File: src/rtl/audio_playback.sv
// audio_playback: streams buffered samples to the audio output at the sample rate, one-shot or looped
module audio_playback #(
    parameter int CLK_FREQ      = 50000000,
    parameter int SAMPLE_RATE   = 48000,
    parameter int TOTAL_SAMPLES = 96000,
    parameter int ADDR_W        = 17,
    parameter int DATA_W        = 16
) (
    input  logic              clk,
    input  logic              rst,
    input  logic              start,
    input  logic              stop,
    input  logic              loop_en,
    output logic [ADDR_W-1:0] mem_addr,
    output logic              mem_rd,
    input  logic [DATA_W-1:0] mem_rdata,
    output logic [DATA_W-1:0] audio_out,
    output logic              sample_valid,
    output logic              busy,
    output logic              done,
    output logic [17:0]       ledr
);
    localparam int DIV = CLK_FREQ / SAMPLE_RATE;
    localparam int DW  = $clog2(DIV);

    typedef enum logic [2:0] {IDLE, PRIME, LOAD, PLAY, DRAIN} state_t;

    state_t            state, state_n;
    logic [DW-1:0]     div, div_n;
    logic [DATA_W-1:0] next_sample, next_sample_n, audio_n;
    logic [ADDR_W-1:0] addr_n;
    logic [17:0]       ledr_n;
    logic              rd_n, rd_d, sv_n, done_n, tick, last;

    assign tick = div == DW'(DIV - 1);
    assign last = mem_addr == ADDR_W'(TOTAL_SAMPLES - 1);

    // next state and next register values; stop overrides everything outside IDLE
    always_comb begin
        state_n       = state;
        div_n         = tick ? '0 : div + 1'b1;
        addr_n        = mem_addr;
        rd_n          = 1'b0;
        audio_n       = audio_out;
        sv_n          = 1'b0;
        done_n        = 1'b0;
        ledr_n        = ledr;
        next_sample_n = rd_d ? mem_rdata : next_sample;
        case (state)
            IDLE: begin
                div_n = '0;
                if (start && !stop) begin
                    state_n = PRIME;
                    addr_n  = '0;
                    rd_n    = 1'b1;
                    ledr_n  = 18'h00001;
                end else if (stop) begin
                    ledr_n = '0;
                end
            end
            PRIME: begin
                div_n   = '0;
                state_n = LOAD;
            end
            LOAD: begin
                div_n         = '0;
                next_sample_n = mem_rdata;
                state_n       = PLAY;
            end
            PLAY: begin
                if (tick) begin
                    audio_n = next_sample;
                    sv_n    = 1'b1;
                    if (!last) begin
                        addr_n = mem_addr + 1'b1;
                        rd_n   = 1'b1;
                    end else if (loop_en) begin
                        addr_n = '0;
                        rd_n   = 1'b1;
                    end else begin
                        state_n = DRAIN;
                    end
                end
            end
            DRAIN: begin
                if (tick) begin
                    audio_n = '0;
                    done_n  = 1'b1;
                    ledr_n  = 18'h3FFFF;
                    state_n = IDLE;
                end
            end
            default: state_n = IDLE;
        endcase
        if (stop && state != IDLE) begin
            state_n = IDLE;
            audio_n = '0;
            rd_n    = 1'b0;
            sv_n    = 1'b0;
            done_n  = 1'b0;
            ledr_n  = '0;
            div_n   = '0;
        end
    end

    // all state and outputs registered; rd_d marks the cycle the buffer data is valid
    always_ff @(posedge clk or posedge rst) begin
        if (rst) begin
            state        <= IDLE;
            div          <= '0;
            next_sample  <= '0;
            mem_addr     <= '0;
            mem_rd       <= 1'b0;
            rd_d         <= 1'b0;
            audio_out    <= '0;
            sample_valid <= 1'b0;
            busy         <= 1'b0;
            done         <= 1'b0;
            ledr         <= '0;
        end else begin
            state        <= state_n;
            div          <= div_n;
            next_sample  <= next_sample_n;
            mem_addr     <= addr_n;
            mem_rd       <= rd_n;
            rd_d         <= mem_rd;
            audio_out    <= audio_n;
            sample_valid <= sv_n;
            busy         <= state_n != IDLE;
            done         <= done_n;
            ledr         <= ledr_n;
        end
    end
endmodule

File: config.mk
export PLATFORM = asap7
export DESIGN_NAME = audio_playback
export DESIGN_NICKNAME = d
export VERILOG_FILES = /design/src/rtl/audio_playback.sv
export SDC_FILE = /design/constraint.sdc
export NUM_CORES = 1
export LEC_CHECK = 0
export BUFFER_PORTS_ARGS = -buffer_cell BUFx2_ASAP7_75t_R
export CORE_UTILIZATION = 45
export CORNER = BC
export CTS_CLUSTER_DIAMETER = 30
export DETAILED_ROUTE_END_ITERATION = 10
export PLACE_DENSITY = 0.68
export SLEW_MARGIN = 20
export SYNTH_ARGS = -nofsm -noshare
export SYNTH_HDL_FRONTEND = slang
export SYNTH_SLANG_ARGS = --single-unit
export TNS_END_PERCENT = 10
File: constraint.sdc
# times in ps, capacitances in fF
create_clock -name clk -period 300 [get_ports clk]
set_input_delay 0 -clock clk [delete_from_list [all_inputs] [get_ports clk]]
set_output_delay 0 -clock clk [all_outputs]
set_load 1 [all_outputs]
==> results.txt, run 1 <==
Root Buffer: BUFx4
Core ar.: 117.8 um^2
Detailed Route Iter0 Violations: 104
Worst-Skew Late Latency: 47 ps
Max Fclk: 4.016 GHz
port bufs: 75
final core utilization: 0.5751
H-tree Lvls: 3
worst slew pin tran: 230.0 ps
number of buffers created by CTS: 9
total number of vias: 3,999
Syn Std Cell Area: 53.86 um^2
Post-Syn Instances: 364
Starting Density: 0.4572
die width: 12.94 um
Worst setup SP type: register
Clock Power Share: 0.234
Hold Path Class: in -> reg
Syn Area/Cell: 0.1480 um^2
CTS tree: built
Power Density: 16,450 nW/um^2
Overall Global Routing Usage: 0.08122
antenna-violating nets left: 0
register area share after synthesis: 0.4927
drt pass-1 iters: 4
vias in the first global route: 3,779
Worst path slowest cell: DFFASRHQNx1
Design Power: 1.115 mW
Max Cap Violations: 0
min Tclk post-route: 249.0 ps
run status: finished, final reports clean
Setup Viol. Count Final: 0
internal power: 706.9 uW
total number of yosys warnings: 1
Post-DP HPWL: 741.7 um
Setup Crit Path Kind: reg -> reg
RSZ-0062 raised after global routing: no
Slew HR: 0.2812
Critical Path Fanout Max: 14
sequential share of power: 0.398
Worst EP arrival: 283 ps
crit share post-route: 0.8300
Switching Power: 407.9 uW
Setup TNS Final: 0 ps
combinational share of power: 0.368
leakage power: 31.97 nW
Final Max Slew Viols: 0
share of layout cells above drive strength 1: 0.3577
Diodes inserted: 0
Setup Skew: 3.355 ps
largest net degree at the start of global routing: 71
#FFs+latches synth: 70
crit-path max cell delay: 58 ps
crit path cell chain: OR4x1 -> OR4x1 -> OA211x2 -> BUFx6f -> OAI22x1 -> OA21x2
drt wl/cell: 1.717 um
GR Overflow Total: 0
clock-pin slew on the worst setup and hold paths: 18 ps
Final nets: 564
Critical Path End Type: register
post-synth cell types: 32
final WL: 1078 um
first-pass GRT wire length: 1774 um
Chip Height: 12.94 um
DR vias/cell: 6.368
routability cong.: 0.5366
FP Rows: 40
Peak VDD IR: 0.007573 V
clock tree sinks: 70
clk buf depth: 2
most used cell, CP: OR4x1
final hold vios: 0
die area: 167.4 um^2
Layout area overhead: 25.80%
Boundary Pins: 76
Sw Share: 0.3659
# DRC: 0
CP required: 334 ps
placed cells by master, fill, tap and decap left out, drive strengths merged, types with 2 or more instances in the layout:
cell | Yosys | routed
OR3 | 8 | 8
AO32 | 7 | 7
AND3 | 14 | 14
OAI21 | 24 | 24
TIEHI | 1 | 70
NAND2 | 8 | 8
AND2 | 12 | 12
AO221 | 3 | 3
OA211 | 3 | 3
OA21 | 13 | 13
AND4 | 6 | 6
OR4 | 24 | 24
OR2 | 6 | 6
BUF | 36 | 147
OAI22 | 12 | 12
INV | 47 | 51
DFFASRHQN | 70 | 70
NOR3 | 3 | 3
AO21 | 26 | 26
NOR2 | 31 | 31
OR5 | 2 | 2
XOR2 | 4 | 4
worst paths after layout:
path | cells after the start | to | slack (ps) | startpoint
max | 6 | mem_addr[3] | 51 | mem_addr[9]
min | 5 | next_sample[14] | 1 | mem_rdata[14]
max reg2reg | 6 | mem_addr[3] | 51 | mem_addr[9]
min reg2reg | 1 | rd_d | 35 | mem_rd
max in group asynchronous | 2 | div[10] | 250 | rst
min in group asynchronous | 2 | audio_out[7] | 8 | rst
layer usage:
metal / GRT usage / wire length [um] / share of wire / vias up
M7: 0 / 0 / 0 / -
M6: 0 / 0 / 0 / 0
M5: 0.02521 / 38 / 0.035 / 0
M4: 0.02225 / 90 / 0.083 / 58
M3: 0.1664 / 553 / 0.51 / 236
M2: 0.1851 / 395 / 0.37 / 2183
M1: - / - / - / 1522
cells in the mapped netlist:
| cell | instances | share of area |
|---|---|---|
| AND2x2 | 12 | 0.019 |
| AND3x1 | 14 | 0.023 |
| AND4x1 | 5 | 0.0095 |
| AND4x2 | 1 | 0.0022 |
| AND5x2 | 1 | 0.0054 |
| AO211x2 | 1 | 0.0043 |
| AO21x1 | 26 | 0.042 |
| AO221x1 | 3 | 0.0081 |
| AO32x1 | 6 | 0.013 |
| AO32x2 | 1 | 0.0024 |
| BUFx12f | 1 | 0.0049 |
| BUFx2 | 27 | 0.037 |
| BUFx3 | 2 | 0.0032 |
| BUFx4f | 2 | 0.0043 |
| BUFx6f | 4 | 0.011 |
| DFFASRHQNx1 | 70 | 0.49 |
| INVx1 | 47 | 0.038 |
| NAND2x1 | 8 | 0.013 |
| NOR2x1 | 31 | 0.050 |
| NOR3x1 | 3 | 0.0089 |
| OA211x2 | 3 | 0.0065 |
| OA21x2 | 13 | 0.025 |
| OA22x2 | 1 | 0.0027 |
| OA31x2 | 1 | 0.0041 |
| OAI21x1 | 24 | 0.052 |
| OAI22x1 | 12 | 0.032 |
| OR2x2 | 6 | 0.0097 |
| OR3x1 | 8 | 0.013 |
| OR4x1 | 24 | 0.045 |
| OR5x1 | 2 | 0.0043 |
| TIEHIx1 | 1 | 0.00081 |
| XOR2x2 | 4 | 0.012 |
cells by family (layout without fill, tap and decap cells):
logic type / Yosys count / after routing / share of synthesized area
AO/OA/AOI/OAI: 91 / 91 / 0.1925
AND/OR/NAND/NOR: 115 / 115 / 0.2041
other: 1 / 70 / 0.0008121
flip-flops: 70 / 70 / 0.4927
buffers and inverters: 83 / 198 / 0.09800
XOR/XNOR: 4 / 4 / 0.01191
layout make-up:
class	count	area, um^2
fillers	616	50.05
multi-input cells	210	22.00
flip-flops and latches	70	26.54
tie cells	70	3.062
clock buffers	12	1.458
inverters	47	2.070
repair buffers	135	9.958
well taps	80	2.333
clock inverters	4	0.3353
power groups by stage:
stage	Sequential, mW	Combinational [mW]	Clock, mW
global route	0.449	0.431	0.274
global placement	0.450	0.341	0
CTS	0.445	0.409	0.263
floorplan	0.442	0.287	0
finish	0.444	0.410	0.260
detailed placement	0.453	0.344	0
metrics by stage:
| stage | cells | hold WS (ps) | area [um^2] | worst slack, ps |
|---|---|---|---|---|
| 6_report | 628 | 1.147 | 67.75 | 51.00 |
| 5_1_grt | 628 | 0.1219 | 67.75 | 46.45 |
| 4_1_cts | 626 | 0.1121 | 67.61 | 55.38 |
| 3_5_place_dp | 556 | 14.99 | 61.88 | 58.64 |
| 3_3_place_gp | 556 | 14.79 | 61.88 | 61.43 |
| 2_1_floorplan | 433 | 2.918 | 56.88 | 79.26 |
repair_timing:
item                                   CTS  global route
endpoints found under the hold margin   24             2
hold buffers                            54             2
setup endpoints to repair                0             0
setup buffers                            0             0
resized for setup                        0             0
sequential cells by signal (all words and copies together) (netlist names), 2 cells and up:
name,cells
mem_addr,17
div,11
ledr,2
state,3
next_sample,16
audio_out,16
critical path: cells and delay by family (launching register included):
kind                   cells  cell delay (ps)
DFF                        1               58
and+or+nand+nor            2               70
buffers and inverters      1               26
AOI/OAI and AO/OA          3               75
Power figures use the tool's default switching activity.
==> inputs of run 2 (changes only) <==
- PLACE_DENSITY: 0.68 -> 0.7
- clock period: 300 -> 205 ps (I/O delays scaled with it)
==> run 2 against run 1 <==
Net effect: the flow now finishes with violations (setup timing); critical path depth is the same; clock skew grew 0.28 ps; core utilization rose by 5.2 points; sequential power rose by 45%; highest routed layer unchanged.
==> results.txt, run 2 (same netlist as run 1, synthesis figures left out) <==
run status: finished with violations
violated checks: setup timing
Root Buffer: BUFx4
Switching Power: 607.6 uW
sequential share of power: 0.387
Starting Density: 0.4572
Setup TNS Final: -9.388 ps
Max Fclk: 4.799 GHz
final hold vios: 0
DRT M2 WL: 406 um
leakage power: 41.24 nW
largest net degree at the start of global routing: 48
Final Worst Setup Slack: -3.359 ps
R2R depth: 6
Max Cap Violations: 0
routed wl M4: 108 um
Top Registers: mem_addr x17, audio_out x16, next_sample x16
GR Overflow Total: 0
vias in the first global route: 4,142
Diodes inserted: 0
Final nets: 630
internal power: 1.056 mW
Final Max Slew Viols: 0
Setup Viol. Count Final: 8
port bufs: 75
Peak VDD IR: 0.01250 V
FP Rows: 40
antenna-violating nets left: 0
Overall Global Routing Usage: 0.08516
Post-DP HPWL: 796.6 um
DR vias/cell: 6.238
die width: 12.94 um
clk buf depth: 2
CP required: 238 ps
clock tree sinks: 70
Chip Height: 12.94 um
Critical Path End Type: register
Boundary Pins: 76
most common library cell in the layout ignoring fill and taps: BUFx2
Min Hold Slack: 1.609 ps
min Tclk post-route: 208.4 ps
Worst EP arrival: 241 ps
Worst-Skew Late Latency: 47 ps
Final Cell Area: 73.85 um^2
crit share post-route: 1.016
# DRC: 0
Post-DP Area: 66.19 um^2
Sw Share: 0.3652
Setup Crit Path Kind: reg -> reg
Core ar.: 117.8 um^2
total number of vias: 4,329
first-pass GRT wire length: 1880 um
drt wl/cell: 1.633 um
Power Density: 22,530 nW/um^2
Reg area: 26.54 um^2
number of flip-flops in the largest register: 17
Setup Skew: 3.635 ps
Clock Power Share: 0.222
final WL: 1133 um
Max Used Layer: M5
share of layout cells above drive strength 1: 0.4283
RSZ-0062 raised after global routing: yes
DP Worst Slack: -1.926 ps
multi-input combinational cell area: 22.15 um^2
H-tree Lvls: 3
Critical Path Fanout Max: 7
number of buffers created by CTS: 9
Worst setup SP type: register
M3 wire length: 577 um
Hold Crit Depth: 5
Layout area overhead: 37.11%
Detailed Route Iter0 Violations: 78
CTS tree: built
Hold Path Class: in -> reg
combinational share of power: 0.391
drt pass-1 iters: 3
clock-pin slew on the worst setup and hold paths: 18 ps
filler cell count: 607
most frequent cells in the layout: BUFx2, DFFASRHQNx1, TIEHIx1, BUFx3, INVx1
Largest Register: mem_addr
die area: 167.4 um^2
Slew HR: 0.7180
worst slew pin tran: 90.24 ps
routability cong.: 0.5571
-- run 2: cell count changes in the layout (fill, tap and decap cells not counted) --
cell and delta:
BUFx3 +52, NOR2x1 -1, OR2x6 +1, OR2x2 -1
NOR2x2 +1, BUFx8 +1, BUFx2 +8, BUFx12 -1
BUFx6f +6
-- run 2: power by group through the flow --
| stage | logic, mW | clock network [mW] | registers, mW |
|---|---|---|---|
| after floorplan | 0.420 | 0 | 0.647 |
| after global placement | 0.537 | 0 | 0.651 |
| after detailed placement | 0.541 | 0 | 0.653 |
| after CTS | 0.642 | 0.369 | 0.642 |
| after global routing | 0.682 | 0.386 | 0.650 |
| final | 0.651 | 0.370 | 0.643 |
-- run 2: worst max-delay path, stage by stage (launching register included) --
cell and delay (ps):
DFFASRHQNx1 47, AND4x1 26, AND4x2 29, OA211x2 31, BUFx6f 19, AND4x1 23
AO211x2 17
-- run 2: area by class of cell --
class | count | area share
flip-flops and latches | 70 | 0.3593
multi-input cells | 210 | 0.2999
repair buffers | 201 | 0.2162
tie cells | 70 | 0.04146
well taps | 80 | 0.03159
inverters | 47 | 0.02804
clock buffers | 12 | 0.01895
clock inverters | 4 | 0.004541
-- run 2: worst paths after layout --
kind	endpoint	slack (ps)	startpoint
setup / recovery	mem_addr[15]	-3	div[3]
hold / removal	next_sample[9]	2	mem_rdata[9]
setup reg to reg	mem_addr[15]	-3	div[3]
hold reg to reg	rd_d	34	mem_rd
max in group asynchronous	div[2]	166	rst
min in group asynchronous	audio_out[7]	5	rst
-- run 2: stage by stage --
step                power [mW]  cells    util
detailed placement       1.194    602  0.5619
finish                   1.664    694  0.6269
global route             1.717    694  0.6269
floorplan                1.066    433       -
CTS                      1.654    692  0.6243
global placement         1.188    602  0.5619
-- run 2: repair_timing --
| action | 4_1_cts | 5_1_grt |
|---|---|---|
| setup buffers | 10 | 1 |
| resized for setup | 3 | 2 |
| hold buffers | 63 | 1 |
| endpoints found under the hold margin | 47 | 1 |
| cloned | 1 | 0 |
| setup endpoints to repair | 16 | 34 |
| pin swaps | 6 | 14 |
-- run 2: layer usage --
metal,global-route usage,up-vias
M5,0.02645,0
M3,0.1802,263
M7,0,-
M1,-,1654
M4,0.02465,49
M2,0.1858,2363
M6,0,0
==> inputs of run 3 (changes only) <==
==> constraint.sdc (replaced) <==
# times in ps, capacitances in fF
create_clock -name clk -period 205 [get_ports clk]
set_input_delay 20.5 -clock clk [delete_from_list [all_inputs] [get_ports clk]]
set_output_delay 20.5 -clock clk [all_outputs]
set_load 1 [all_outputs]
==> run 3 against run 2 <==
Net effect: the run still ends with setup timing unresolved; critical path depth did not move; worst setup slack got worse by 2.5 ps; cell area decreased by 3.9%; clock skew shrank 0.55 ps; via count fell by 2.8%; routed wire length decreased by 3.6%; die area unchanged; sequential power about the same; critical path type unchanged; hold slack better by 5.1 ps; flip-flop and latch count is the same; first-iteration DRC count up 53%; critical endpoint unchanged; fmax decreased by 1.2%.
==> results.txt, run 3 (same netlist as run 1, synthesis figures left out) <==
Final Worst Setup Slack: -5.900 ps
Boundary Pins: 76
Power Density: 21,490 nW/um^2
Starting Density: 0.4572
CP required: 239 ps
Layout area overhead: 31.75%
Largest Register: mem_addr
die width: 12.94 um
total number of vias: 4,208
clk buf depth: 2
clock tree sinks: 70
Min Hold Slack: 6.693 ps
leakage power: 38.80 nW
crit share post-route: 1.029
Max Fclk: 4.742 GHz
Slew HR: 0.6793
Detailed Route Iter0 Violations: 119
largest net degree at the start of global routing: 33
GR Overflow Total: 0
Root Buffer: BUFx4
first-pass GRT wire length: 1777 um
Critical Path Fanout Max: 7
Chip Height: 12.94 um
Final nets: 593
Setup Crit Path Kind: reg -> reg
FP Rows: 40
GR Util M4: 0.02034
Hold Path Class: in -> async
Worst setup SP type: register
Core ar.: 117.8 um^2
grt M3 use: 0.1651
clock-pin slew on the worst setup and hold paths: 18 ps
Final Max Slew Viols: 0
most heavily used metal layer in global routing: M2
violated checks: setup timing
GR Util M2: 0.1811
RSZ-0062 raised after global routing: yes
final hold vios: 0
number of buffers created by CTS: 9
Max Cap Violations: 0
Overall Global Routing Usage: 0.08188
vias in the first global route: 3,911
Worst EP arrival: 245 ps
port bufs: 75
worst slew pin tran: 102.6 ps
antenna-violating nets left: 0
run status: finished with violations
most common library cell in the layout ignoring fill and taps: BUFx2
share of layout cells above drive strength 1: 0.3917
Worst-Skew Late Latency: 47 ps
most frequent cells in the layout: BUFx2, DFFASRHQNx1, TIEHIx1, INVx1, BUFx3
placed cells: 601
Design Power: 1.525 mW
H-tree Lvls: 3
CTS tree: built
die area: 167.4 um^2
Post-DP HPWL: 790.3 um
drt wl/cell: 1.662 um
Setup Viol. Count Final: 17
DR vias/cell: 6.405
Diodes inserted: 0
DP Worst Slack: -4.779 ps
Top Registers: mem_addr x17, audio_out x16, next_sample x16
final WL: 1092 um
drt pass-1 iters: 3
Critical Path End Type: register
min Tclk post-route: 210.9 ps
routability cong.: 0.5377
Setup Skew: 3.087 ps
Peak VDD IR: 0.01144 V
number of flip-flops in the largest register: 17
# DRC: 0
Post-Layout Cell Count: 657
==> run 3: path summary, 6_finish.rpt <==
| check | to | from | cells after the start | slack (ps) |
|---|---|---|---|---|
| worst max-delay path | mem_addr[15] | div[7] | 6 | -6 |
| worst min-delay path | next_sample[7] | rst | 3 | 7 |
| worst max register to register | mem_addr[15] | div[7] | 6 | -6 |
| worst min register to register | rd_d | mem_rd | 1 | 32 |
| max in group asynchronous | next_sample[12] | rst | 4 | 136 |
| min in group clk | next_sample[13] | mem_rdata[13] | 4 | 8 |
==> run 3: what timing repair did <==
action                                  in CTS  in global routing
gates resized for setup                      1                  5
endpoints found under the hold margin       45                  0
cloned                                       0                  1
endpoints found under the setup margin      18                 33
hold buffers                                34                  0
pin swaps                                   14                  9
setup buffers                                2                  3
==> run 3: final cells by class <==
class	instances	area, um^2
clock inverters	5	0.4082
tie cells	70	3.062
fillers	578	46.85
clock buffers	11	1.064
inverters	47	2.070
repair buffers	164	13.28
flip-flops and latches	70	26.54
multi-input cells	210	22.21
well taps	80	2.333
==> run 3: power breakdown <==
group          switching [mW]  internal (mW)  leakage, nW
registers              0.0913          0.550         7.32
clock network           0.191          0.131         1.07
logic                   0.297          0.263         30.4
total                   0.580          0.945         38.8
==> run 3: critical path, cell delays in order (launching register included) <==
cell	delay [ps]
DFFASRHQNx1	44
AND4x1	29
AND4x2	30
OA211x2	32
BUFx6f	19
AND4x1	23
AO211x2	18
==> run 3: through the flow <==
stage                     area [um^2]  TNS, ps  utilization
after floorplan                 56.88   -274.4            -
after global placement          66.22   -2.798       0.5621
after detailed placement        66.22   -33.04       0.5621
after CTS                       70.44   -19.11       0.5979
after global routing            70.96   -101.1       0.6024
final                           70.96   -40.26       0.6024
==> run 3: per-layer routing <==
metal  up-vias  part of all wire  routed length (um)
M1        1580                 -                   -
M2        2313              0.37                 400
M3         264              0.49                 537
M4          51             0.095                 104
M5           0             0.046                  50
M6           0                 0                   0
M7           -                 0                   0
